This design was run with modified .lib files in place of the original ASAP7 PDK's. Gate delays, capacitances and power were changed (see the excerpt below), so these are not the results of the original ASAP7. The PDK's .lef, .gds and wire RC files are unchanged.

## config.mk

```make
export PLATFORM = asap7
export DESIGN_NAME = mmio_port_responder
export DESIGN_NICKNAME = d
export VERILOG_FILES = /design/src/rtl/mmio_port_pkg.sv /design/src/rtl/io_sync_fifo.sv /design/src/rtl/mmio_port_responder.sv
export SDC_FILE = /design/constraint.sdc
export NUM_CORES = 1
export LEC_CHECK = 0
export BC_NLDM_LIB_FILES = /design/modified/asap7sc7p5t_AO_RVT_FF_nldm_211120.lib /design/modified/asap7sc7p5t_INVBUF_RVT_FF_nldm_220122.lib /design/modified/asap7sc7p5t_OA_RVT_FF_nldm_211120.lib /design/modified/asap7sc7p5t_SIMPLE_RVT_FF_nldm_211120.lib /design/modified/asap7sc7p5t_SEQ_RVT_FF_nldm_220123.lib
export BUFFER_PORTS_ARGS = -buffer_cell BUFx2_ASAP7_75t_R
export CORE_MARGIN = 2
export CORE_UTILIZATION = 55
export CORNER = BC
export DETAILED_ROUTE_END_ITERATION = 8
export PLACE_DENSITY = 0.82
export SLEW_MARGIN = 40
export SYNTH_ARGS = -nofsm -noshare
export SYNTH_HDL_FRONTEND = slang
export SYNTH_HIERARCHICAL = 1
export SYNTH_MINIMUM_KEEP_SIZE = 0
export SYNTH_SLANG_ARGS = --single-unit
```

## constraint.sdc

```tcl
# times in ps, capacitances in fF
create_clock -name clk -period 420 [get_ports clk]
set_clock_uncertainty 10 [all_clocks]
set_input_delay 105 -clock clk [delete_from_list [all_inputs] [get_ports clk]]
set_output_delay 105 -clock clk [all_outputs]
set_load 2 [all_outputs]
```

## src/rtl/mmio_port_pkg.sv

```systemverilog
// Shared register-map constants for the MMIO port responder.
package mmio_port_pkg;

  localparam logic [1:0] OFF_OUT    = 2'd0;
  localparam logic [1:0] OFF_IN     = 2'd1;
  localparam logic [1:0] OFF_STATUS = 2'd2;
  localparam logic [1:0] OFF_CTRL   = 2'd3;

  localparam int unsigned ST_FULL    = 0;
  localparam int unsigned ST_EMPTY   = 1;
  localparam int unsigned ST_CHANGED = 2;
  localparam int unsigned ST_OVF     = 3;
  localparam int unsigned ST_CNT_LSB = 4;
  localparam int unsigned ST_CNT_W   = 5;

  localparam int unsigned CTRL_W1C     = 0;
  localparam int unsigned CTRL_IE      = 1;
  localparam int unsigned CTRL_OE      = 2;
  localparam int unsigned CTRL_PRE_LSB = 8;
  localparam int unsigned CTRL_PRE_W   = 16;

  function automatic logic [31:0] pack_status(input logic full, input logic empty,
                                              input logic changed, input logic ovf,
                                              input logic [ST_CNT_W-1:0] cnt);
    logic [31:0] s;
    s = '0;
    s[ST_FULL]    = full;
    s[ST_EMPTY]   = empty;
    s[ST_CHANGED] = changed;
    s[ST_OVF]     = ovf;
    s[ST_CNT_LSB +: ST_CNT_W] = cnt;
    return s;
  endfunction

endpackage

```

## src/rtl/io_sync_fifo.sv

```systemverilog
// Parameterized synchronous FIFO; accepts a push while full only when a pop happens the same cycle.
module io_sync_fifo #(
  parameter int unsigned Width = 32,
  parameter int unsigned Depth = 4
) (
  input  logic                     clk_i,
  input  logic                     rst_ni,
  input  logic                     push_i,
  input  logic                     pop_i,
  input  logic [Width-1:0]         data_i,
  output logic [Width-1:0]         data_o,
  output logic                     full_o,
  output logic                     empty_o,
  output logic [$clog2(Depth):0]   count_o
);

  localparam int unsigned PtrW = $clog2(Depth);
  localparam int unsigned CntW = PtrW + 1;

  logic [Width-1:0] mem_q [Depth];
  logic [Width-1:0] mem_d [Depth];
  logic [PtrW-1:0]  wr_ptr_q, wr_ptr_d, rd_ptr_q, rd_ptr_d;
  logic [CntW-1:0]  count_q, count_d;
  logic             do_push, do_pop;

  assign full_o  = (count_q == CntW'(Depth));
  assign empty_o = (count_q == '0);
  assign count_o = count_q;
  assign data_o  = mem_q[rd_ptr_q];

  assign do_pop  = pop_i & ~empty_o;
  assign do_push = push_i & (~full_o | do_pop);

  always_comb begin
    mem_d    = mem_q;
    wr_ptr_d = wr_ptr_q;
    rd_ptr_d = rd_ptr_q;
    count_d  = count_q;
    if (do_push) begin
      mem_d[wr_ptr_q] = data_i;
      wr_ptr_d        = wr_ptr_q + 1'b1;
    end
    if (do_pop) begin
      rd_ptr_d = rd_ptr_q + 1'b1;
    end
    if (do_push && !do_pop) begin
      count_d = count_q + 1'b1;
    end else if (do_pop && !do_push) begin
      count_d = count_q - 1'b1;
    end
  end

  always_ff @(posedge clk_i or negedge rst_ni) begin
    if (!rst_ni) begin
      mem_q    <= '{default: '0};
      wr_ptr_q <= '0;
      rd_ptr_q <= '0;
      count_q  <= '0;
    end else begin
      mem_q    <= mem_d;
      wr_ptr_q <= wr_ptr_d;
      rd_ptr_q <= rd_ptr_d;
      count_q  <= count_d;
    end
  end

endmodule

```

## src/rtl/mmio_port_responder.sv

```systemverilog
// 16-byte MMIO window driving a paced output FIFO and a synchronized input port.
// Define MMIO_PORT_IRQ_EN to add the Irq output and CTRL ie/oe enables.
module mmio_port_responder
  import mmio_port_pkg::*;
#(
  parameter logic [31:0] IO_BASE      = 32'h1001_0000,
  parameter int unsigned FIFO_DEPTH   = 4,
  parameter logic [15:0] PRESCALE_RST = 16'd0
) (
  input  logic        clk,
  input  logic        reset,
  input  logic [31:0] Address,
  input  logic [31:0] WriteData,
  input  logic        MemWrite,
  input  logic        MemRead,
  output logic [31:0] ReadData,
  output logic        Hit,
  input  logic [7:0]  PortIn,
  output logic [31:0] PortOut
`ifdef MMIO_PORT_IRQ_EN
  ,
  output logic        Irq
`endif
);

  localparam int unsigned CntW = $clog2(FIFO_DEPTH) + 1;

  logic [1:0]      off;
  logic            wr_en, push, pop, ctrl_wr, w1c, ovf_event;
  logic            fifo_full, fifo_empty;
  logic [CntW-1:0] fifo_count;
  logic [31:0]     fifo_rdata;

  logic [7:0]  sync1_q, sync1_d, in_sync_q, in_sync_d, prev_q, prev_d;
  logic        in_changed_q, in_changed_d, overflow_q, overflow_d;
  logic [15:0] prescale_q, prescale_d, dcnt_q, dcnt_d;
  logic [31:0] portout_q, portout_d;
`ifdef MMIO_PORT_IRQ_EN
  logic        ie_q, ie_d, oe_q, oe_d, irq_q, irq_d;
`endif

  logic unused_bits;
  assign unused_bits = ^{Address[1:0], WriteData[31:24], WriteData[7:1]};

  assign Hit     = (Address[31:4] == IO_BASE[31:4]);
  assign off     = Address[3:2];
  assign wr_en   = MemWrite & Hit;
  assign push    = wr_en & (off == OFF_OUT);
  assign ctrl_wr = wr_en & (off == OFF_CTRL);
  assign w1c     = ctrl_wr & WriteData[CTRL_W1C];
  assign pop     = ~fifo_empty & (dcnt_q == '0);
  // A pop in the same cycle frees a slot, so only a full FIFO without a pop loses data.
  assign ovf_event = push & fifo_full & ~pop;

  io_sync_fifo #(
    .Width(32),
    .Depth(FIFO_DEPTH)
  ) u_fifo (
    .clk_i  (clk),
    .rst_ni (reset),
    .push_i (push),
    .pop_i  (pop),
    .data_i (WriteData),
    .data_o (fifo_rdata),
    .full_o (fifo_full),
    .empty_o(fifo_empty),
    .count_o(fifo_count)
  );

  always_comb begin
    sync1_d   = PortIn;
    in_sync_d = sync1_q;
    prev_d    = in_sync_q;

    in_changed_d = in_changed_q;
    overflow_d   = overflow_q;
    if (w1c) begin
      in_changed_d = 1'b0;
      overflow_d   = 1'b0;
    end
    if (in_sync_q != prev_q) in_changed_d = 1'b1;
    if (ovf_event)           overflow_d   = 1'b1;

    prescale_d = ctrl_wr ? WriteData[CTRL_PRE_LSB +: CTRL_PRE_W] : prescale_q;

    // Reload uses the pre-write prescale so a running countdown is not disturbed.
    dcnt_d    = dcnt_q;
    portout_d = portout_q;
    if (!fifo_empty) begin
      if (dcnt_q == '0) begin
        portout_d = fifo_rdata;
        dcnt_d    = prescale_q;
      end else begin
        dcnt_d = dcnt_q - 16'd1;
      end
    end

`ifdef MMIO_PORT_IRQ_EN
    ie_d  = ctrl_wr ? WriteData[CTRL_IE] : ie_q;
    oe_d  = ctrl_wr ? WriteData[CTRL_OE] : oe_q;
    irq_d = (ie_d & in_changed_d) | (oe_d & overflow_d);
`endif
  end

  always_ff @(posedge clk or negedge reset) begin
    if (!reset) begin
      sync1_q      <= '0;
      in_sync_q    <= '0;
      prev_q       <= '0;
      in_changed_q <= 1'b0;
      overflow_q   <= 1'b0;
      prescale_q   <= PRESCALE_RST;
      dcnt_q       <= '0;
      portout_q    <= '0;
`ifdef MMIO_PORT_IRQ_EN
      ie_q         <= 1'b0;
      oe_q         <= 1'b0;
      irq_q        <= 1'b0;
`endif
    end else begin
      sync1_q      <= sync1_d;
      in_sync_q    <= in_sync_d;
      prev_q       <= prev_d;
      in_changed_q <= in_changed_d;
      overflow_q   <= overflow_d;
      prescale_q   <= prescale_d;
      dcnt_q       <= dcnt_d;
      portout_q    <= portout_d;
`ifdef MMIO_PORT_IRQ_EN
      ie_q         <= ie_d;
      oe_q         <= oe_d;
      irq_q        <= irq_d;
`endif
    end
  end

  assign PortOut = portout_q;
`ifdef MMIO_PORT_IRQ_EN
  assign Irq = irq_q;
`endif

  always_comb begin
    ReadData = '0;
    if (MemRead && Hit) begin
      case (off)
        OFF_OUT:    ReadData = portout_q;
        OFF_IN:     ReadData = {24'b0, in_sync_q};
        OFF_STATUS: ReadData = pack_status(fifo_full, fifo_empty, in_changed_q, overflow_q,
                                           ST_CNT_W'(fifo_count));
        default: begin
          ReadData[CTRL_PRE_LSB +: CTRL_PRE_W] = prescale_q;
`ifdef MMIO_PORT_IRQ_EN
          ReadData[CTRL_IE] = ie_q;
          ReadData[CTRL_OE] = oe_q;
`endif
        end
      endcase
    end
  end

endmodule

```

## asap7_excerpts/config.mk

```make
# Some lines of asap7/config.mk
# A value set with ?= is a default, which the design's own settings replace.
export DONT_USE_CELLS          = *x1p*_ASAP7* *xp*_ASAP7*
export DONT_USE_CELLS          += SDF* ICG*
export IO_PLACER_H             ?= M4
export IO_PLACER_V             ?= M5
export PLACE_DENSITY ?= 0.60
export MIN_ROUTING_LAYER       ?= M2
export MIN_CLK_ROUTING_LAYER   ?= M4
export MAX_ROUTING_LAYER       ?= M7
```

## asap7_excerpts/tech.lef

```lef
# Some lines of asap7/lef/asap7_tech_1x_201209.lef
LAYER M2
  TYPE ROUTING ;
  DIRECTION HORIZONTAL ;
  WIDTH 0.018 ;
  PITCH 0.045 0.036 ;
END M2
LAYER M3
  TYPE ROUTING ;
  DIRECTION VERTICAL ;
  PITCH 0.036 ;
  WIDTH 0.018 ;
END M3
LAYER M4
  TYPE ROUTING ;
  DIRECTION HORIZONTAL ;
  PITCH 0.048 ;
  WIDTH 0.024 ;
END M4
LAYER M5
  TYPE ROUTING ;
  DIRECTION VERTICAL ;
  PITCH 0.048 ;
  WIDTH 0.024 ;
END M5
LAYER M6
  TYPE ROUTING ;
  DIRECTION HORIZONTAL ;
  PITCH 0.064 ;
  WIDTH 0.032 ;
END M6
LAYER M7
  TYPE ROUTING ;
  DIRECTION VERTICAL ;
  PITCH 0.064 ;
  WIDTH 0.032 ;
  TYPE ROUTING ;
  DIRECTION VERTICAL ;
END M7
# Some lines of asap7/lef/asap7sc7p5t_28_R_1x_220121a.lef
SITE asap7sc7p5t
  CLASS CORE ;
  SIZE 0.054 BY 0.270 ;
END asap7sc7p5t
```

## asap7_excerpts/setRC.tcl

```tcl
# Some lines of asap7/setRC.tcl
# kohm/um and fF/um, for estimates until the routed wires are extracted.
set_layer_rc -layer M2 -resistance 4.62311E-02 -capacitance 1.84542E-01
set_layer_rc -layer M3 -resistance 3.63251E-02 -capacitance 1.53955E-01
set_layer_rc -layer M4 -resistance 2.03083E-02 -capacitance 1.89434E-01
set_layer_rc -layer M5 -resistance 1.93005E-02 -capacitance 1.71593E-01
set_layer_rc -layer M6 -resistance 1.18619E-02 -capacitance 1.76146E-01
set_layer_rc -layer M7 -resistance 1.25311E-02 -capacitance 1.47030E-01
set_wire_rc -signal -resistance 3.23151E-02 -capacitance 1.73323E-01
set_wire_rc -clock -resistance 5.13971E-02 -capacitance 1.44549E-01
```

## asap7_excerpts/modified/cells.lib

```liberty
/* modified .lib (not the original values) */
/* An excerpt, not the whole library; the values are the modified ones that the flow read. It holds,
   for a selection of cell families, the type with the most total area after synthesis of run 1. It
   also covers part of the worst setup path after layout of run 1. Delay tables are given for some
   arcs of that path, cut to the rows and columns near its slews and loads. The other tables are
   samples, cut to their first index points. Units and nominal conditions, the same in each file,
   are given once. Everything else is left out. */
/* /design/modified/asap7sc7p5t_AO_RVT_FF_nldm_211120.lib (modified) */
library (asap7sc7p5t_AO_RVT_FF_nldm_211120) {
  delay_model : table_lookup;
  capacitive_load_unit (1,ff);
  leakage_power_unit : "1pW";
  time_unit : "1ps";
  voltage_unit : "1V";
  nom_voltage : 0.77;
  lu_table_template (delay_template_7x7_x1) {
    variable_1 : input_net_transition;
    variable_2 : total_output_net_capacitance;
  }
  power_lut_template (power_template_7x7_x1) {
    variable_1 : input_transition_time;
    variable_2 : total_output_net_capacitance;
  }
  cell (AOI21x1_ASAP7_75t_R) {
    area : 0.11664;
    leakage_power () {
      value : 103.415;
    }
    pin (Y) {
      direction : output;
      function : "(!A1 * !B) + (!A2 * !B)";
      timing () {
        related_pin : "A1";
        timing_sense : negative_unate;
        timing_type : combinational;
        cell_rise (delay_template_7x7_x1) {
          index_1 ("5, 10");
          index_2 ("0.36, 0.72");
          values ( \
            "5.31164, 6.23389", \
            "6.14843, 7.17368" \
          );
        }
      }
      internal_power () {
        related_pin : "B";
        when : "(!A1 * !A2)";
        rise_power (power_template_7x7_x1) {
          index_1 ("5, 10");
          index_2 ("0.36, 0.72");
          values ( \
            "0.302064, 0.306511", \
            "0.296981, 0.299448" \
          );
        }
      }
    }
    pin (A1) {
      direction : input;
      capacitance : 1.10341;
    }
    pin (A2) {
      direction : input;
      capacitance : 0.969895;
    }
    pin (B) {
      direction : input;
      capacitance : 1.10504;
    }
  }
}
/* /design/modified/asap7sc7p5t_INVBUF_RVT_FF_nldm_220122.lib (modified) */
library (asap7sc7p5t_INVBUF_RVT_FF_nldm_211120) {
  lu_table_template (delay_template_7x7_x1) {
    variable_1 : input_net_transition;
    variable_2 : total_output_net_capacitance;
  }
  cell (BUFx2_ASAP7_75t_R) {
    area : 0.0729;
    leakage_power () {
      value : 96.5462;
    }
    pin (Y) {
      direction : output;
      function : "A";
      timing () {
        related_pin : "A";
        timing_sense : positive_unate;
        timing_type : combinational;
        cell_rise (delay_template_7x7_x1) {
          index_1 ("5, 10, 20");
          index_2 ("1.44, 2.88, 5.76");
          values ( \
            "7.6998, 9.08748, 11.5481", \
            "8.625, 10.0091, 12.4713", \
            "10.2646, 11.6401, 14.096" \
          );
        }
        cell_fall (delay_template_7x7_x1) {
          index_1 ("5, 10, 20");
          index_2 ("1.44, 2.88, 5.76");
          values ( \
            "8.03706, 9.3633, 11.6526", \
            "9.0198, 10.3471, 12.6188", \
            "10.8952, 12.2276, 14.501" \
          );
        }
      }
    }
    pin (A) {
      direction : input;
      capacitance : 0.565501;
    }
  }
  cell (BUFx3_ASAP7_75t_R) {
    area : 0.08748;
    pin (Y) {
      direction : output;
      function : "A";
      timing () {
        related_pin : "A";
        timing_sense : positive_unate;
        timing_type : combinational;
        cell_fall (delay_template_7x7_x1) {
          index_1 ("40, 80, 160");
          index_2 ("11.52, 23.04, 46.08");
          values ( \
            "18.5614, 24.0368, 34.7741", \
            "22.6903, 28.2079, 38.9698", \
            "28.4668, 34.0178, 44.7058" \
          );
        }
      }
    }
    pin (A) {
      direction : input;
      capacitance : 0.679643;
    }
  }
  cell (INVx1_ASAP7_75t_R) {
    area : 0.04374;
    leakage_power () {
      value : 25.4406;
    }
    pin (Y) {
      direction : output;
      function : "!A";
      timing () {
        related_pin : "A";
        timing_sense : negative_unate;
        timing_type : combinational;
        cell_rise (delay_template_7x7_x1) {
          index_1 ("5, 10, 20");
          index_2 ("0.72, 1.44, 2.88");
          values ( \
            "4.16993, 5.75549, 8.86027", \
            "5.35659, 7.10565, 10.1964", \
            "7.03594, 9.35923, 13.0202" \
          );
        }
      }
    }
    pin (A) {
      direction : input;
      capacitance : 0.642693;
    }
  }
}
/* /design/modified/asap7sc7p5t_OA_RVT_FF_nldm_211120.lib (modified) */
library (asap7sc7p5t_OA_RVT_FF_nldm_211120) {
  lu_table_template (delay_template_7x7_x1) {
    variable_1 : input_net_transition;
    variable_2 : total_output_net_capacitance;
  }
  power_lut_template (power_template_7x7_x1) {
    variable_1 : input_transition_time;
    variable_2 : total_output_net_capacitance;
  }
  cell (OA21x2_ASAP7_75t_R) {
    area : 0.10206;
    leakage_power () {
      value : 191.797;
    }
    pin (Y) {
      direction : output;
      function : "(A1 * B) + (A2 * B)";
      timing () {
        related_pin : "A1";
        timing_sense : positive_unate;
        timing_type : combinational;
        cell_rise (delay_template_7x7_x1) {
          index_1 ("5, 10");
          index_2 ("1.44, 2.88, 5.76");
          values ( \
            "11.6773, 13.5666, 16.803", \
            "12.7684, 14.6582, 17.892" \
          );
        }
      }
      internal_power () {
        related_pin : "B";
        when : "(!A1 * A2)";
        rise_power (power_template_7x7_x1) {
          index_1 ("5, 10");
          index_2 ("1.44, 2.88");
          values ( \
            "0.187935, 0.196632", \
            "0.182828, 0.190948" \
          );
        }
      }
    }
    pin (A1) {
      direction : input;
      capacitance : 0.729661;
    }
    pin (A2) {
      direction : input;
      capacitance : 0.765218;
    }
    pin (B) {
      direction : input;
      capacitance : 0.750859;
    }
  }
}
/* /design/modified/asap7sc7p5t_SIMPLE_RVT_FF_nldm_211120.lib (modified) */
library (asap7sc7p5t_SIMPLE_RVT_FF_nldm_250407) {
  lu_table_template (delay_template_7x7) {
    variable_1 : input_net_transition;
    variable_2 : total_output_net_capacitance;
  }
  cell (AND3x1_ASAP7_75t_R) {
    area : 0.08748;
    cell_leakage_power : 74.7995;
    leakage_power () {
      value : 74.7995;
    }
    pin (Y) {
      direction : output;
      function : "(A * B * C)";
      timing () {
        related_pin : "A";
        timing_sense : positive_unate;
        timing_type : combinational;
        cell_rise (delay_template_7x7) {
          index_1 ("5, 10, 20");
          index_2 ("0.72, 1.44, 2.88");
          values ( \
            "16.1947, 18.8268, 23.3212", \
            "17.4858, 20.1032, 24.5907", \
            "20.0451, 22.6762, 27.1778" \
          );
        }
      }
    }
    pin (A) {
      direction : input;
      capacitance : 0.653322;
    }
    pin (B) {
      direction : input;
      capacitance : 0.612447;
    }
    pin (C) {
      direction : input;
      capacitance : 0.645417;
    }
  }
  cell (NAND2x1_ASAP7_75t_R) {
    area : 0.08748;
    cell_leakage_power : 114.646;
    leakage_power () {
      value : 114.646;
    }
    pin (Y) {
      direction : output;
      function : "(!A) + (!B)";
      timing () {
        related_pin : "A";
        timing_sense : negative_unate;
        timing_type : combinational;
        cell_rise (delay_template_7x7) {
          index_1 ("5, 10, 20");
          index_2 ("0.72, 1.44");
          values ( \
            "5.50601, 6.92761", \
            "6.66973, 8.09982", \
            "8.72895, 10.4305" \
          );
        }
      }
    }
    pin (A) {
      direction : input;
      capacitance : 0.884764;
    }
    pin (B) {
      direction : input;
      capacitance : 0.886051;
    }
  }
  cell (NOR2x1_ASAP7_75t_R) {
    area : 0.08748;
    cell_leakage_power : 39.9094;
    leakage_power () {
      value : 39.9094;
    }
    pin (Y) {
      direction : output;
      function : "(!A * !B)";
      timing () {
        related_pin : "A";
        timing_sense : negative_unate;
        timing_type : combinational;
        cell_rise (delay_template_7x7) {
          index_1 ("10, 20, 40");
          index_2 ("0.72, 1.44");
          values ( \
            "4.61554, 5.73967", \
            "5.52098, 6.86126", \
            "6.7378, 8.38692" \
          );
        }
      }
    }
    pin (A) {
      direction : input;
      capacitance : 1.08944;
    }
    pin (B) {
      direction : input;
      capacitance : 1.10419;
    }
  }
  cell (OR3x1_ASAP7_75t_R) {
    area : 0.08748;
    cell_leakage_power : 75.719;
    leakage_power () {
      value : 75.719;
    }
    pin (Y) {
      direction : output;
      function : "(A) + (B) + (C)";
    }
    pin (A) {
      direction : input;
      capacitance : 0.516419;
    }
    pin (B) {
      direction : input;
      capacitance : 0.484418;
    }
    pin (C) {
      direction : input;
      capacitance : 0.510552;
    }
  }
  cell (OR4x1_ASAP7_75t_R) {
    area : 0.10206;
    pin (Y) {
      direction : output;
      function : "(A) + (B) + (C) + (D)";
      timing () {
        related_pin : "D";
        timing_sense : positive_unate;
        timing_type : combinational;
        cell_fall (delay_template_7x7) {
          index_1 ("5, 10");
          index_2 ("0.72, 1.44, 2.88");
          values ( \
            "19.3628, 21.5499, 25.1272", \
            "19.967, 22.1525, 25.726" \
          );
        }
      }
    }
    pin (A) {
      direction : input;
      capacitance : 0.518975;
    }
    pin (B) {
      direction : input;
      capacitance : 0.48478;
    }
    pin (C) {
      direction : input;
      capacitance : 0.483744;
    }
    pin (D) {
      direction : input;
      capacitance : 0.49805;
    }
  }
  cell (OR5x1_ASAP7_75t_R) {
    area : 0.11664;
    pin (Y) {
      direction : output;
      function : "(A) + (B) + (C) + (D) + (E)";
      timing () {
        related_pin : "E";
        timing_sense : positive_unate;
        timing_type : combinational;
        cell_fall (delay_template_7x7) {
          index_1 ("5, 10");
          index_2 ("1.44, 2.88, 5.76");
          values ( \
            "26.3594, 30.2746, 36.7353", \
            "26.9884, 30.9119, 37.3678" \
          );
        }
      }
    }
    pin (A) {
      direction : input;
      capacitance : 0.448199;
    }
    pin (B) {
      direction : input;
      capacitance : 0.412758;
    }
    pin (C) {
      direction : input;
      capacitance : 0.411174;
    }
    pin (D) {
      direction : input;
      capacitance : 0.411495;
    }
    pin (E) {
      direction : input;
      capacitance : 0.443703;
    }
  }
  cell (TIEHIx1_ASAP7_75t_R) {
    area : 0.04374;
    cell_leakage_power : 0.890791;
    leakage_power () {
      value : 0.890791;
    }
    pin (H) {
      direction : output;
      function : "1";
    }
  }
  cell (XNOR2x2_ASAP7_75t_R) {
    area : 0.16038;
    cell_leakage_power : 194.5;
    leakage_power () {
      value : 194.5;
    }
    pin (Y) {
      direction : output;
      function : "(A * B) + (!A * !B)";
      timing () {
        related_pin : "A";
        timing_sense : non_unate;
        timing_type : combinational;
        cell_rise (delay_template_7x7) {
          index_1 ("5, 10");
          index_2 ("1.44, 2.88");
          values ( \
            "20.5279, 22.7727", \
            "21.6718, 23.9219" \
          );
        }
      }
    }
    pin (A) {
      direction : input;
      capacitance : 1.17964;
    }
    pin (B) {
      direction : input;
      capacitance : 1.10563;
    }
  }
}
/* /design/modified/asap7sc7p5t_SEQ_RVT_FF_nldm_220123.lib (modified) */
library (asap7sc7p5t_SEQ_RVT_FF_nldm_220123) {
  lu_table_template (delay_template_7x7) {
    variable_1 : input_net_transition;
    variable_2 : total_output_net_capacitance;
  }
  power_lut_template (passive_power_template_7x1) {
    variable_1 : input_transition_time;
  }
  cell (DFFASRHQNx1_ASAP7_75t_R) {
    area : 0.37908;
    leakage_power () {
      value : 200.205;
    }
    pin (QN) {
      direction : output;
      function : "IQN";
      timing () {
        related_pin : "CLK";
        timing_sense : non_unate;
        timing_type : rising_edge;
        cell_rise (delay_template_7x7) {
          index_1 ("5, 10");
          index_2 ("0.72, 1.44, 2.88");
          values ( \
            "35.8356, 39.2615, 44.9162", \
            "37.3052, 40.741, 46.3984" \
          );
        }
      }
    }
    pin (CLK) {
      direction : input;
      capacitance : 0.493089;
      internal_power () {
        when : "(!D * !RESETN * !SETN * !QN)";
        rise_power (passive_power_template_7x1) {
          index_1 ("5, 10");
          values ( \
            "0.48837, 0.481304" \
          );
        }
      }
    }
    pin (D) {
      direction : input;
      capacitance : 0.61096;
    }
    pin (RESETN) {
      direction : input;
      capacitance : 0.786851;
    }
    pin (SETN) {
      direction : input;
      capacitance : 1.14117;
    }
    ff (IQN,IQNN) {
      clear : "!SETN";
      clocked_on : "CLK";
      next_state : "!D";
      preset : "!RESETN";
    }
  }
}
```

Results with the modified .lib:
# Word-level counts from Yosys, hierarchy flattened
# Index checks and enable logic that the tools add are counted.
[totals]
regBits = 225
inputBits = 76
output_inout_bits = 65
wordCells = 74
[classes]
addsub = 5
magnitude_cmp = 3
eq_ne = 6
mux = 16
n_bitwise = 15
reduce_logical = 14
[op_table]
columns = ["operator", "n"]
rows = [
  ["128-bit bitwise mux", 1],
  ["32-bit 2-to-1 mux", 4],
  ["32-bit binary-select mux with 2-bit select", 1],
  ["32-bit demux with 2-bit select", 1],
  ["16-bit case mux with 2 select lines", 1],
  ["28-bit by 25-bit equality test with 1-bit output, second input constant", 1],
  ["8-bit case mux with 3 select lines", 1],
  ["16-bit zero test", 1],
  ["16-bit 2-to-1 mux", 1],
  ["16-bit by 1-bit subtractor with 16-bit output, second input constant", 1],
  ["1-bit bitwise AND", 9],
  ["8-bit 2-to-1 mux", 1],
  ["8-bit inequality test", 1],
  ["3-bit greater-or-equal comparator, second input constant", 2],
  ["3-bit 2-to-1 mux", 2],
  ["2-bit inverter with 3-bit output", 2],
  ["2-bit nonzero test", 3],
  ["2-bit by 1-bit adder with 2-bit output, second input constant", 2],
  ["2-bit equality test, second input constant", 2],
  ["1-bit logical AND", 4],
  ["3-bit by 1-bit adder with 3-bit output, second input constant", 1],
  ["3-bit equality test, second input constant", 1],
  ["3-bit zero test", 1],
  ["3-bit by 1-bit less-than comparator with 1-bit output, second input constant", 1],
  ["other kinds (9)", 14],
]

# Logic depth before layout (Yosys ltp)
# Gate-level depths: netlist of run 1.
[logic_depth]
depth_word = 10
mapped_depth = 12
mapped_depth_nobuf = 9

# Hierarchy
# Netlist of run 1, hierarchy kept.
[modules_own_cells]
columns = ["mod", "instances", "cells_per_inst", "area_per_inst_um2", "seq_area_each_um2"]
rows = [
  ["io_sync_fifo", 1, 724, 106.055, 51.176],
  ["mmio_port_responder", 1, 461, 67.301, 34.117],
]

# Worst setup path before layout of run 1
# OpenSTA, ideal clock, no wires.
[synth_timing]
path_type = "input to output"
start = "in Address[18]"
end = "out ReadData[24]"
arrival_time_ps = 215.5
t_required_ps = 305.0
setup_slack_ps = 89.5
stages = 7
cell_sequence = "OR4x1 -> OR5x1 -> OR5x1 -> BUFx2 -> OR2x2 -> BUFx2 -> NOR2x1"
[synth_between]
elab_chain_cells = 3
[synth_rtl]
columns = ["element", "line_no", "rtl"]
rows = [
  ["start, declared", "mmio_port_responder.sv:12", "input logic [31:0] Address,"],
  ["28-bit by 25-bit equality test with 1-bit output", "mmio_port_responder.sv:45", "assign Hit = (Address[31:4] == IO_BASE[31:4]);"],
  ["1-bit logical AND", "mmio_port_responder.sv:144", "if (MemRead && Hit) begin"],
  ["32-bit 2-to-1 mux", "mmio_port_responder.sv:144", ""],
  ["end, declared", "mmio_port_responder.sv:16", "output logic [31:0] ReadData,"],
]
# Every way passes these cells.

# Worst setup path after layout of run 1
[layout_timing]
start = "in Address[18]"
end = "out ReadData[21]"
# Same word-level chain as after synthesis.

# The excerpt's cells in the synthesized netlist of run 1
[synth_cell_usage]
columns = ["cell", "n", "total_area_um2"]
rows = [
  ["DFFASRHQNx1", 225, 85.293],
  ["AOI21x1", 98, 11.431],
  ["OA21x2", 91, 9.287],
  ["NAND2x1", 76, 6.648],
  ["INVx1", 149, 6.517],
  ["NOR2x1", 69, 6.036],
  ["BUFx2", 62, 4.520],
  ["OR3x1", 42, 3.674],
  ["AND3x1", 21, 1.837],
  ["XNOR2x2", 11, 1.764],
  ["OR4x1", 9, 0.919],
  ["BUFx3", 6, 0.525],
  ["OR5x1", 4, 0.467],
  ["TIEHIx1", 2, 0.087],
  ["types not in the excerpt (26)", 320, 34.350],
  ["all cells", 1185, 173.356],
]

# Cell delays on the worst setup path of the routed design of run 1
# With extracted wires. A load is pins plus wire; the timer also models wire resistance, so a delay can differ from the table's value at that load.
[layout_launch]
path_type = "input to output"
port_arrival_ps = 105.0
[layout_path_arcs]
columns = ["cell", "arc", "edge_in_out", "wire_delay_in_ps", "input_transition_ps", "fanout", "output_load_fF", "arc_delay_ps", "out_arrival_ps"]
rows = [
  ["BUFx2", "A to Y", "fall to fall", 0.1, 0.2, 1, 0.73, 6.4, 111.5],
  ["OR4x1", "D to Y", "fall to fall", 0.1, 3.1, 1, 0.57, 18.7, 130.2],
  ["OR5x1", "E to Y", "fall to fall", 0.0, 6.8, 3, 1.81, 27.5, 157.8],
  ["OR5x1", "B to Y", "fall to fall", 0.2, 13.5, 9, 10.06, 41.9, 199.8],
  ["BUFx3", "A to Y", "fall to fall", 1.7, 47.8, 17, 21.51, 19.5, 221.1],
  ["NOR2x1", "A to Y", "fall to rise", 9.7, 39.2, 1, 0.81, 6.9, 237.6],
  ["BUFx2", "A to Y", "rise to rise", 0.1, 7.3, 1, 2.45, 9.0, 246.7],
]
[layout_capture]
arrival_time_ps = 247.0
t_required_ps = 305.0
setup_slack_ps = 58.0

Results with the modified .lib:
==> results of run 1 <==
[registers in the layout, indices dropped and copies added (netlist names), 3 cells and up]
signal / flops
dcnt_q: 16
in_sync_d: 8
in_sync_q: 8
u_fifo/count_o: 3
PortOut: 32
prescale_q: 16
u_fifo/mem_q: 128
prev_q: 8
[power by group through the flow]
stage	registers (mW)	clock network, mW	logic, mW
2_1_floorplan	0.861	0	0.0369
3_3_place_gp	0.861	0	0.0737
3_5_place_dp	0.861	0	0.0741
4_1_cts	0.849	0.622	0.0743
5_1_grt	0.849	0.648	0.0803
6_report	0.849	0.620	0.0754
[worst max path at each step]
stage          depth (start not counted)  slack (ps)      endpoint         from
2_1_floorplan                          7          90  ReadData[24]  Address[18]
3_3_place_gp                           7          62  ReadData[28]  Address[18]
3_5_place_dp                           7          61  ReadData[26]  Address[18]
4_1_cts                                7          60  ReadData[26]  Address[18]
5_1_grt                                7          55  ReadData[16]  Address[18]
6_report                               7          58  ReadData[21]  Address[18]
[cells in the mapped netlist, drive strengths merged]
master	n
AO21	188
AO22	4
AOI21	98
AND3	21
DFFASRHQN	225
XNOR2	12
OA22	23
OR5	4
NOR3	1
NAND3	2
OAI21	9
INV	154
AND5	3
OR4	9
OR2	5
BUF	85
OR3	42
OAI22	1
AND2	13
AND4	9
AOI22	1
OA211	34
AO32	1
NOR2	70
NAND2	76
TIEHI	2
OA21	91
XOR2	2
[cell usage in the layout, fill, tap and decap left out, types with 3 or more instances in the layout]
cell type	netlist	final
OR2x2	5	5
BUFx6f	12	5
AO21x2	91	91
BUFx3	6	12
NOR2x1	69	69
BUFx2	62	148
OR5x1	4	4
OR4x1	9	8
BUFx12	0	3
TIEHIx1	2	225
AOI21x1	98	98
DFFASRHQNx1	225	225
AO21x1	97	97
OR3x1	42	42
AND2x2	9	9
AO22x1	4	4
AND3x1	21	21
AND4x2	4	4
AND2x4	4	4
BUFx4	0	3
XNOR2x2	11	11
NAND2x1	76	76
OA21x2	91	91
INVx2	3	3
OAI21x1	9	9
INVx1	149	149
BUFx8	0	27
OA211x2	34	34
AND4x1	5	5
OA22x2	23	23
[per-layer routing]
layer | vias to the layer above | wire length [um] | track usage
M6 | 0 | 0 | 0
M1 | 4381 | - | -
M7 | - | 0 | 0
M3 | 913 | 1770 | 0.176
M4 | 109 | 501 | 0.0257
M5 | 2 | 137 | 0.0227
M2 | 6634 | 1360 | 0.234
[cell families after synthesis]
| group | synth area share |
|---|---|
| buffers and inverters | 0.0821 |
| other | 0.000505 |
| DFF | 0.492 |
| and+or+nand+nor | 0.137 |
| AOI/OAI and AO/OA | 0.276 |
| xor gates and xnor gates | 0.0130 |
[layout make-up]
cell class	count	share of cell area
sequential	225	0.430
multi-input combinational	719	0.372
timing repair buffer	154	0.0593
tie	225	0.0496
clock buffer	45	0.0351
inverter	154	0.0346
tap	130	0.0191
[stage by stage]
step	hold slack (ps)	cells	power [mW]
after floorplan	18.6	1408	0.898
after global placement	18.8	1607	0.935
after detailed placement	18.8	1607	0.935
after CTS	17.2	1652	1.55
after global routing	19.1	1652	1.58
final	17.8	1652	1.55
[critical path: stages]
cell    delay, ps
BUFx2           6
OR4x1          19
OR5x1          28
OR5x1          42
BUFx3          20
NOR2x1          7
BUFx2           9
==> summary.md, run 1 <==
| Metric | Value |
|---|---|
| H-tree Lvls | 1 |
| Crit path max fanout | 17 |
| Core area | around 310 um^2 |
| R2r setup slk | approximately 77 ps |
| Total track usage | 0.0933 |
| Post-place setup slack | between 60 and 70 ps |
| Seq/Total Area, Yosys | 0.492 |
| Via density | ~7.3 |
| Port Buffers | between 100 and 150 |
| Post-CTS Hold Buffers | 0 |
| Post-route ant nets | 0 |
| Reg area | 85.3 um^2 |
| Final nets | approximately 1600 |
| Starting Density | 0.559 |
| Final Hold Vio Count | 0 |
| Final setup vio count | 0 |
| PwrDens | just under 8000 nW/um^2 |
| Cell area after layout | roughly 200 um^2 |
| Vias in the first global route | between 10000 and 15000 |
| Worst Hold Depth | 1 |
| ANT cells | 0 |
| Number of distinct library cells after synthesis | 40 |
| Clk pwr share | 0.401 |
| Main area contributors after synthesis | DFFASRHQNx1 (49%), AOI21x1 (6.6%), AO21x2 (5.4%) |
| Routed len/inst | approximately 2.3 um |
| Die Area | 473 um^2 |
| Share of layout cells above drive strength 1 | 0.317 |
| Grt ovf | 0 |
| Fin crit period | 362 ps |
| Synth Instances | around 1200 |
| Placer Congestion | 0.577 |
| Setup TNS | 0 ps |
| Ports | between 100 and 150 |
| Worst VDD drop | approximately 2.7 mV |
| FMAX | approximately 2800 MHz |
| Post-CTS setup buffers | 0 |
| Register share of total power | 0.550 |
| #FFs+latches synth | ~230 |
| Crit. End Element | output port |
| Worst Hold End | in_sync_q[7] |
| Max Cap Violations | 0 |
| Sw Pwr | roughly 0.33 mW |
| Warnings, synthesis | 33 |
| Reg2Reg Depth | 10 |
| Worst slew pin tran | between 150 and 200 ps |
| LEAKAGE | approximately 140 nW |
| Switching share of total power | 0.216 |
| Critical path class | in -> out |
| Share of the synthesized area in the top cell type | 0.492 |
| DRC Markers | 0 |
| Outcome | complete, no violations |
| CTS tree | done |
| Clock-pin slew on the worst setup and hold paths | ~7.5 ps |
| Synth-to-Final Area Change | 14.4% |
| Comb pwr share | 0.049 |
| Final core utilization | 0.640 |
| Final Worst Setup Slack | between 50 and 60 ps |
| Crit Reg-Reg Endpoint | u_fifo/mem_q[19] |
| Placed inst area | roughly 190 um^2 |
| WP data arrival | 247 ps |
| Post-synth top area cell | DFFASRHQNx1 |
| Largest net degree at the start of global routing | between 90 and 100 |
| Reg2reg start | u_fifo/count_o[0] |
| Slew Viols, Final | 0 |
| DRT Pass-1 Iters | 4 |
| Resized cells post-CTS | 0 |
| Synthesized area | 173 um^2 |
| 1st-iter DRT viols | ~320 |
| Num CTS Buffers | 26 |
| Hold Path Origin | in_sync_d[7] |
| Routed vias | ~12000 |
| Crit share post-route | 0.862 |
| Clock buffer depth | 3 |
| Multi-input gate area | 73.8 um^2 |
| First-pass GRT wire length | 5900 um |
| Relative slew slack | 0.514 |
| Mapped Avg Cell Area | 0.146 um^2 |
| Pint | between 1 and 1.5 mW |
| Die Y | roughly 22 um |
| Layout fillers | between 1500 and 2000 |
| Post-DP HPWL | 2510 um |
| Clock sink count | 225 |
| Worst endpoint required time | between 300 and 400 ps |
| Die width | approximately 22 um |
| Hold Path Class | reg -> reg |
| Routed wire length | ~3800 um |
| Clock latency on the worst-skew pair | ~43 ps |
| Row cnt | between 60 and 70 |
| RSZ-0062 raised after global routing | false |
| Crit start category | primary input |
| Root Driver | BUFx4 |
Note: power is estimated with default switching activity, not from simulation.
==> run 2: changes to the inputs <==
--- a/config.mk
+++ b/config.mk
@@ -15,6 +15,4 @@
 export SLEW_MARGIN = 40
 export SYNTH_ARGS = -nofsm -noshare
 export SYNTH_HDL_FRONTEND = slang
-export SYNTH_HIERARCHICAL = 1
-export SYNTH_MINIMUM_KEEP_SIZE = 0
 export SYNTH_SLANG_ARGS = --single-unit
Results with the modified .lib:
==> run 2 against run 1 <==
Compared with the run above: critical endpoint is now ReadData[14]; area after synthesis is 3.0% lower; cell area is 2.3% lower; synthesized cell count is 4.8% lower.
==> summary.md, run 2 <==
| Metric | Value |
|---|---|
| Grt ovf | 0 (unchanged) |
| Clock-pin slew on the worst setup and hold paths | 7 ps (about the same) |
| Num CTS Buffers | 27 (+3.8%) |
| Ports | 141 (unchanged) |
| Outcome | complete, no violations |
| Reg2Reg Depth | 6 (-4) |
| Largest family of logic cells by synthesized area | compound AO/OA/AOI/OAI gates |
| Slew Viols, Final | 0 (unchanged) |
| Post-route ant nets | 0 (unchanged) |
| FFs w/ async S/R, synth | 1.00 (unchanged) |
| Post-DP HPWL | 2290 um (-8.8%) |
| Port Buffers | 138 (unchanged) |
| Crit. End Element | output port |
| Largest net degree at the start of global routing | 93 (+1.1%) |
| Crit share post-route | 0.852 (-0.00990) |
| Synth Instances | 1128 (-4.8%) |
| Finished Layout Cells | 1608 (-2.7%) |
| Synthesized area | 168 um^2 (-3.0%) |
| DRT Pass-1 Iters | 4 (unchanged) |
| DP Cell Count | 1560 (-2.9%) |
| Critical path class | in -> out |
| Simple-gate share of the synthesized area | 0.174 (+0.0376) |
| Core area | 300 um^2 (-3.0%) |
| Post-CTS Hold Buffers | 0 (unchanged) |
| Worst VDD drop | 2.76 mV (+1.3%) |
| Synth-to-Final Area Change | 15.2% |
| Total track usage | 0.0858 (-0.00755) |
| Setup TNS | 0 ps (unchanged) |
| Via density | 6.91 (-5.2%) |
| Reg with most FFs | u_fifo.mem_q |
| Post-synth top area cell | DFFASRHQNx1 |
| DRC Markers | 0 (unchanged) |
| Warnings, synthesis | 1 (-97%) |
| Worst Hold Depth | 1 (unchanged) |
| R2r setup slk | 108 ps (+30 ps) |
| 1st-iter DRT viols | 328 (+3.8%) |
| GRT M4 Usage | 0.0242 (-0.00156) |
| Placer Congestion | 0.562 (-2.7%) |
| Ys flop type | DFFASRHQNx1 |
| Main area contributors after synthesis | DFFASRHQNx1 (51%), NOR2x1 (8.8%), AO21x2 (6.8%) |
| Crit start category | primary input |
| Routed len/inst | 2.07 um (-9.0%) |
| #FFs+latches synth | 225 (unchanged) |
| LEAKAGE | 136 nW (-3.5%) |
| Fin crit period | 358 ps (-4.16 ps) |
| CTS tree | done |
| Final Hold Vio Count | 0 (unchanged) |
| Crit path max fanout | 14 (-3) |
| Grt peak-use layer | M2 |
| Layout fillers | 1564 (-2.6%) |
| Share of the synthesized area in the top cell type | 0.507 (+0.0151) |
| Grt M3 use | 0.164 (-0.0126) |
| Top-count cell post-synth | DFFASRHQNx1 |
| Clock buffer depth | 3 (unchanged) |
| Worst Hold End | in_sync_q[1] |
| Die Area | 462 um^2 (-2.4%) |
| Crit Reg-Reg Endpoint | u_fifo.mem_q[117] |
| H-tree Lvls | 1 (unchanged) |
| Seq/Total Area, Yosys | 0.507 (+0.0151) |
| Relative slew slack | 0.544 (+0.0296) |
| Compound-Gate Fraction of Synth Area | 0.220 (-0.0559) |
| Hold Path Class | reg -> reg |
| PwrDens | 9190 nW/um^2 (+18%) |
| Die Y | 21.5 um (-1.2%) |
| Vias in the first global route | 10009 (-7.2%) |
| Final nets | 1537 (-2.8%) |
| Root Driver | BUFx4 |
| ANT cells | 0 (unchanged) |
| First-pass GRT wire length | 5260 um (-11%) |
| Final setup vio count | 0 (unchanged) |
| Starting Density | 0.560 (about the same) |
| Resized cells post-CTS | 0 (unchanged) |
| Number of distinct library cells after synthesis | 33 (-18%) |
| Worst slew pin tran | 146 ps (-9.48 ps) |
| Routed wire length | 3330 um (-11%) |
| Clock sink count | 225 (unchanged) |
| Most frequent cells in the layout | DFFASRHQNx1 (225), TIEHIx1 (225), NOR2x1 (169), INVx1 (141), BUFx2 (141) |
| Adder-cell share of the synthesized area | 0 (unchanged) |
| Post-CTS setup buffers | 0 (unchanged) |
| M2 Track Usage GR | 0.215 (-0.0185) |
| FMAX | 2790 MHz (+1.2%) |
| Max reg flops | 128 (unchanged) |
| Max Cap Violations | 0 (unchanged) |
| Hold Path Origin | in_sync_d[1] |
| Worst endpoint required time | 305 ps (about the same) |
| Routed vias | 11112 (-7.7%) |
| Mapped Avg Cell Area | 0.149 um^2 (+1.9%) |
| Share of layout cells above drive strength 1 | 0.337 (+0.0205) |
| Synth top cells by count | DFFASRHQNx1 (225), NOR2x1 (169), INVx1 (141), AO21x2 (112), AO21x1 (67) |
| Reg2reg start | dcnt_q[0] |
| Die width | 21.5 um (-1.2%) |
| RSZ-0062 raised after global routing | false |
| Row cnt | 64 (-1.5%) |
| XOR/XNOR share of the synthesized area | 0.0133 (+0.000312) |
| Clock latency on the worst-skew pair | 42 ps (about the same) |
| WP data arrival | 243 ps (-4 ps) |
-- run 2: how the worst max path moves through the flow --
stage	from	endpoint	slack, ps	cells past startpoint
after global routing	Address[26]	ReadData[16]	58	8
after global placement	Address[21]	ReadData[19]	64	8
after floorplan	Address[21]	ReadData[10]	91	7
after detailed placement	Address[26]	ReadData[14]	64	8
after CTS	Address[21]	ReadData[14]	63	8
final	Address[21]	ReadData[14]	62	8
-- run 2: area by class of cell --
cell class / count / area [um^2] / area share
repair buffers: 156 / 12.2 / 0.0628
flip-flops and latches: 225 / 85.3 / 0.440
clock buffers: 46 / 7.83 / 0.0404
tie cells: 225 / 9.84 / 0.0508
well taps: 128 / 3.73 / 0.0193
clock inverters: 2 / 0.175 / 0.000903
inverters: 141 / 6.17 / 0.0318
multi-input cells: 685 / 68.6 / 0.354
-- run 2: stage by stage --
step	util	area (um^2)	hold slack, ps	power (mW)	setup slack (ps)
after floorplan	-	178	18.6	1.07	90.7
after global placement	0.617	185	19.0	1.11	63.7
final	0.645	194	17.7	1.78	62.2
after CTS	0.645	194	17.9	1.79	63.2
after global routing	0.645	194	18.7	1.82	57.7
after detailed placement	0.618	186	19.0	1.11	63.7
-- run 2: logic make-up (layout without fill, tap and decap cells) --
logic type	Yosys count	after routing
buffers and inverters	217	345
other	1	225
XOR/XNOR	14	14
flip-flops	225	225
AO/OA/AOI/OAI	344	344
AND/OR/NAND/NOR	327	327
-- run 2: worst max-delay path, stage by stage --
cell	delay (ps)
BUFx2	6
OR4x1	23
OR3x1	18
OR4x1	24
OR2x2	28
BUFx3	17
NOR2x1	6
BUFx2	9
-- run 2: power breakdown --
group	switching [mW]	internal, mW	leakage (nW)
clock network	0.288	0.400	7.73
logic	0.0563	0.0269	98.3
registers	0.00270	1.01	30.4
total	0.347	1.44	136
-- run 2: per-layer routing --
layer	share of wire	vias up	wire length, um
M7	0	-	0
M6	0	0	0
M5	0.034	0	112
M4	0.13	106	447
M3	0.47	749	1550
M2	0.37	6114	1220
M1	-	4143	-
==> run 3: changes to the inputs <==
--- a/config.mk
+++ b/config.mk
@@ -7,6 +7,7 @@
 export LEC_CHECK = 0
 export BC_NLDM_LIB_FILES = /design/modified/asap7sc7p5t_AO_RVT_FF_nldm_211120.lib /design/modified/asap7sc7p5t_INVBUF_RVT_FF_nldm_220122.lib /design/modified/asap7sc7p5t_OA_RVT_FF_nldm_211120.lib /design/modified/asap7sc7p5t_SIMPLE_RVT_FF_nldm_211120.lib /design/modified/asap7sc7p5t_SEQ_RVT_FF_nldm_220123.lib
 export BUFFER_PORTS_ARGS = -buffer_cell BUFx2_ASAP7_75t_R
+export CORE_ASPECT_RATIO = 1.5
 export CORE_MARGIN = 2
 export CORE_UTILIZATION = 55
 export CORNER = BC
Results with the modified .lib:
==> run 3 against run 2 <==
Compared with the run above: sequential share of layout area up 0.12 points; worst hold slack better by 1.2 ps; global-route usage up 0.18 points; first-iteration DRC count down 12%; flip-flop and latch count unchanged; die area up 0.63%; critical path type unchanged; via count up 0.64%.
==> summary.md, run 3 (synthesis gave the netlist of run 2 again) <==
| Metric | Value |
|---|---|
| Clock sink count | 225 (unchanged) |
| First-pass GRT wire length | 5430 um (+3.1%) |
| CP endpoint | ReadData[17] |
| Core area | 299 um^2 (-0.46%) |
| Vias in the first global route | 10334 (+3.2%) |
| CTS tree | done |
| Most frequent cells in the layout | DFFASRHQNx1 (225), TIEHIx1 (225), NOR2x1 (169), BUFx2 (143), INVx1 (141) |
| Post-DP HPWL | 2370 um (+3.7%) |
| Clock buffer depth | 3 (unchanged) |
| Grt peak-use layer | M2 |
| CP max stage delay | 26 ps (-2 ps) |
| Crit share post-route | 0.857 (+0.00484) |
| PwrDens | 8910 nW/um^2 (-3.0%) |
| Reg2Reg Depth | 6 (unchanged) |
| Resized cells post-CTS | 0 (unchanged) |
| Row cnt | 78 (+22%) |
| Worst VDD drop | 2.91 mV (+5.7%) |
| Fin crit period | 360 ps (+2.03 ps) |
| Root Driver | BUFx4 |
| DRC Markers | 0 (unchanged) |
| Max Cap Violations | 0 (unchanged) |
| R2r setup slk | 104 ps (-4 ps) |
| Routed len/inst | 2.11 um (+1.9%) |
| DRT Pass-1 Iters | 4 (unchanged) |
| Crit path max fanout | 13 (-1) |
| Routed vias | 11183 (+0.64%) |
| RSZ-0062 raised after global routing | false |
| Num CTS Buffers | 24 (-11%) |
| Clock latency on the worst-skew pair | 41 ps (about the same) |
| Starting Density | 0.562 (+0.00257) |
| Post-CTS setup buffers | 0 (unchanged) |
| Setup TNS | 0 ps (unchanged) |
| Crit. Startpoint | Address[21] |
| Final Total Pwr | 1.72 mW (-3.3%) |
| Worst endpoint required time | 305 ps (about the same) |
| Worst slew pin tran | 179 ps (+33.0 ps) |
| M4 Wirelength | 401 um (-10%) |
| Post-CTS Hold Buffers | 0 (unchanged) |
| Critical path class | in -> out |
| Final setup vio count | 0 (unchanged) |
| Via density | 6.86 (-0.66%) |
| Post-route ant nets | 0 (unchanged) |
| Final core utilization | 0.646 (+0.00120) |
| Placer Congestion | 0.577 (+2.7%) |
| M3 wire length | 1700 um (+9.7%) |
| Crit-path cells | BUFx2 -> OR4x1 -> OR3x1 -> OR4x1 -> OR2x2 -> BUFx3 -> NOR2x1 -> BUFx2 |
| Ports | 141 (unchanged) |
| ANT cells | 0 (unchanged) |
| Slew Viols, Final | 0 (unchanged) |
| Final nets | 1531 (-0.39%) |
| Die Y | 25.4 um (+18%) |
| Synth-to-Final Area Change | 14.9% |
| Relative slew slack | 0.441 (-0.103) |
| FMAX | 2780 MHz (-0.57%) |
| CP max-delay cell | OR2x2 |
| DRT M2 WL | 1200 um (-1.3%) |
| Hold Path Class | reg -> reg |
| Max reg flops | 128 (unchanged) |
| Clock-pin slew on the worst setup and hold paths | 7 ps (about the same) |
| Routed wire length | 3440 um (+3.2%) |
| Largest net degree at the start of global routing | 92 (-1.1%) |
| Crit. End Element | output port |
| Reg2reg start | dcnt_q[0] |
| Grt M3 use | 0.181 (+0.0169) |
| Grt ovf | 0 (unchanged) |
| GRT M4 Usage | 0.0263 (+0.00211) |
| Placed inst area | 186 um^2 (+0.17%) |
| Hold_ws | 18.9 ps (+1.18 ps) |
| Crit Reg-Reg Endpoint | u_fifo.mem_q[47] |
| Share of layout cells above drive strength 1 | 0.334 (-0.00315) |
| M2 Track Usage GR | 0.196 (-0.0188) |
| H-tree Lvls | 1 (unchanged) |
| Outcome | complete, no violations |
| Cell area after layout | 193 um^2 (-0.27%) |
| Reg with most FFs | u_fifo.mem_q |
| LEAKAGE | 135 nW (-1.0%) |
| Total track usage | 0.0876 (+0.00181) |
| Layout fillers | 1541 (-1.5%) |
| Die width | 18.3 um (-15%) |
| 1st-iter DRT viols | 290 (-12%) |
| Die Area | 465 um^2 (+0.63%) |
| Crit start category | primary input |
| Port Buffers | 138 (unchanged) |
| WP data arrival | 245 ps (+2 ps) |
| Final Hold Vio Count | 0 (unchanged) |
==> run 3: changes by cell type in the layout (fill, tap and decap cells not counted), sizes merged <==
| cell | before | now |
|---|---|---|
| INV | 143 | 141 |
| BUF | 202 | 197 |
==> run 3: metal layers <==
metal | share of wire | vias up
M1 | - | 4130
M2 | 0.35 | 6235
M3 | 0.50 | 735
M4 | 0.12 | 81
M5 | 0.038 | 2
M6 | 0 | 0
M7 | 0 | -
==> run 3: per-stage QoR <==
stage	worst slack, ps	instances
finish	60.2	1629
global route	56.7	1629
CTS	60.3	1629
detailed placement	61.4	1585
global placement	63.4	1585
floorplan	90.7	1352
==> run 3: cell type report <==
class	count	area (um^2)	area share
tie	225	9.84	0.0509
multi-input combinational	685	68.6	0.355
sequential	225	85.3	0.441
tap	156	4.55	0.0235
inverter	141	6.17	0.0319
timing repair buffer	153	11.7	0.0604
clock buffer	44	7.16	0.0370
==> run 3: how the worst min path moves through the flow <==
stage,start,end,slack (ps),cells past startpoint
after floorplan,in_sync_d[0],in_sync_q[0],19,1
after global placement,in_sync_d[7],in_sync_q[7],19,1
after detailed placement,in_sync_d[0],in_sync_q[0],19,1
after CTS,in_sync_d[7],in_sync_q[7],18,1
after global routing,in_sync_d[7],in_sync_q[7],19,1
final,in_sync_d[7],in_sync_q[7],19,1
==> run 3: power by group <==
group          switching, mW  leakage (nW)  internal (mW)
Sequential           0.00285          30.4           1.01
Clock                  0.272          6.88          0.358
Combinational         0.0561          97.8         0.0258
==> run 3: worst max-delay path, delay by kind of cell <==
family,cells,cell delay [ps]
and+or+nand+nor,5,98
buffers and inverters,3,32
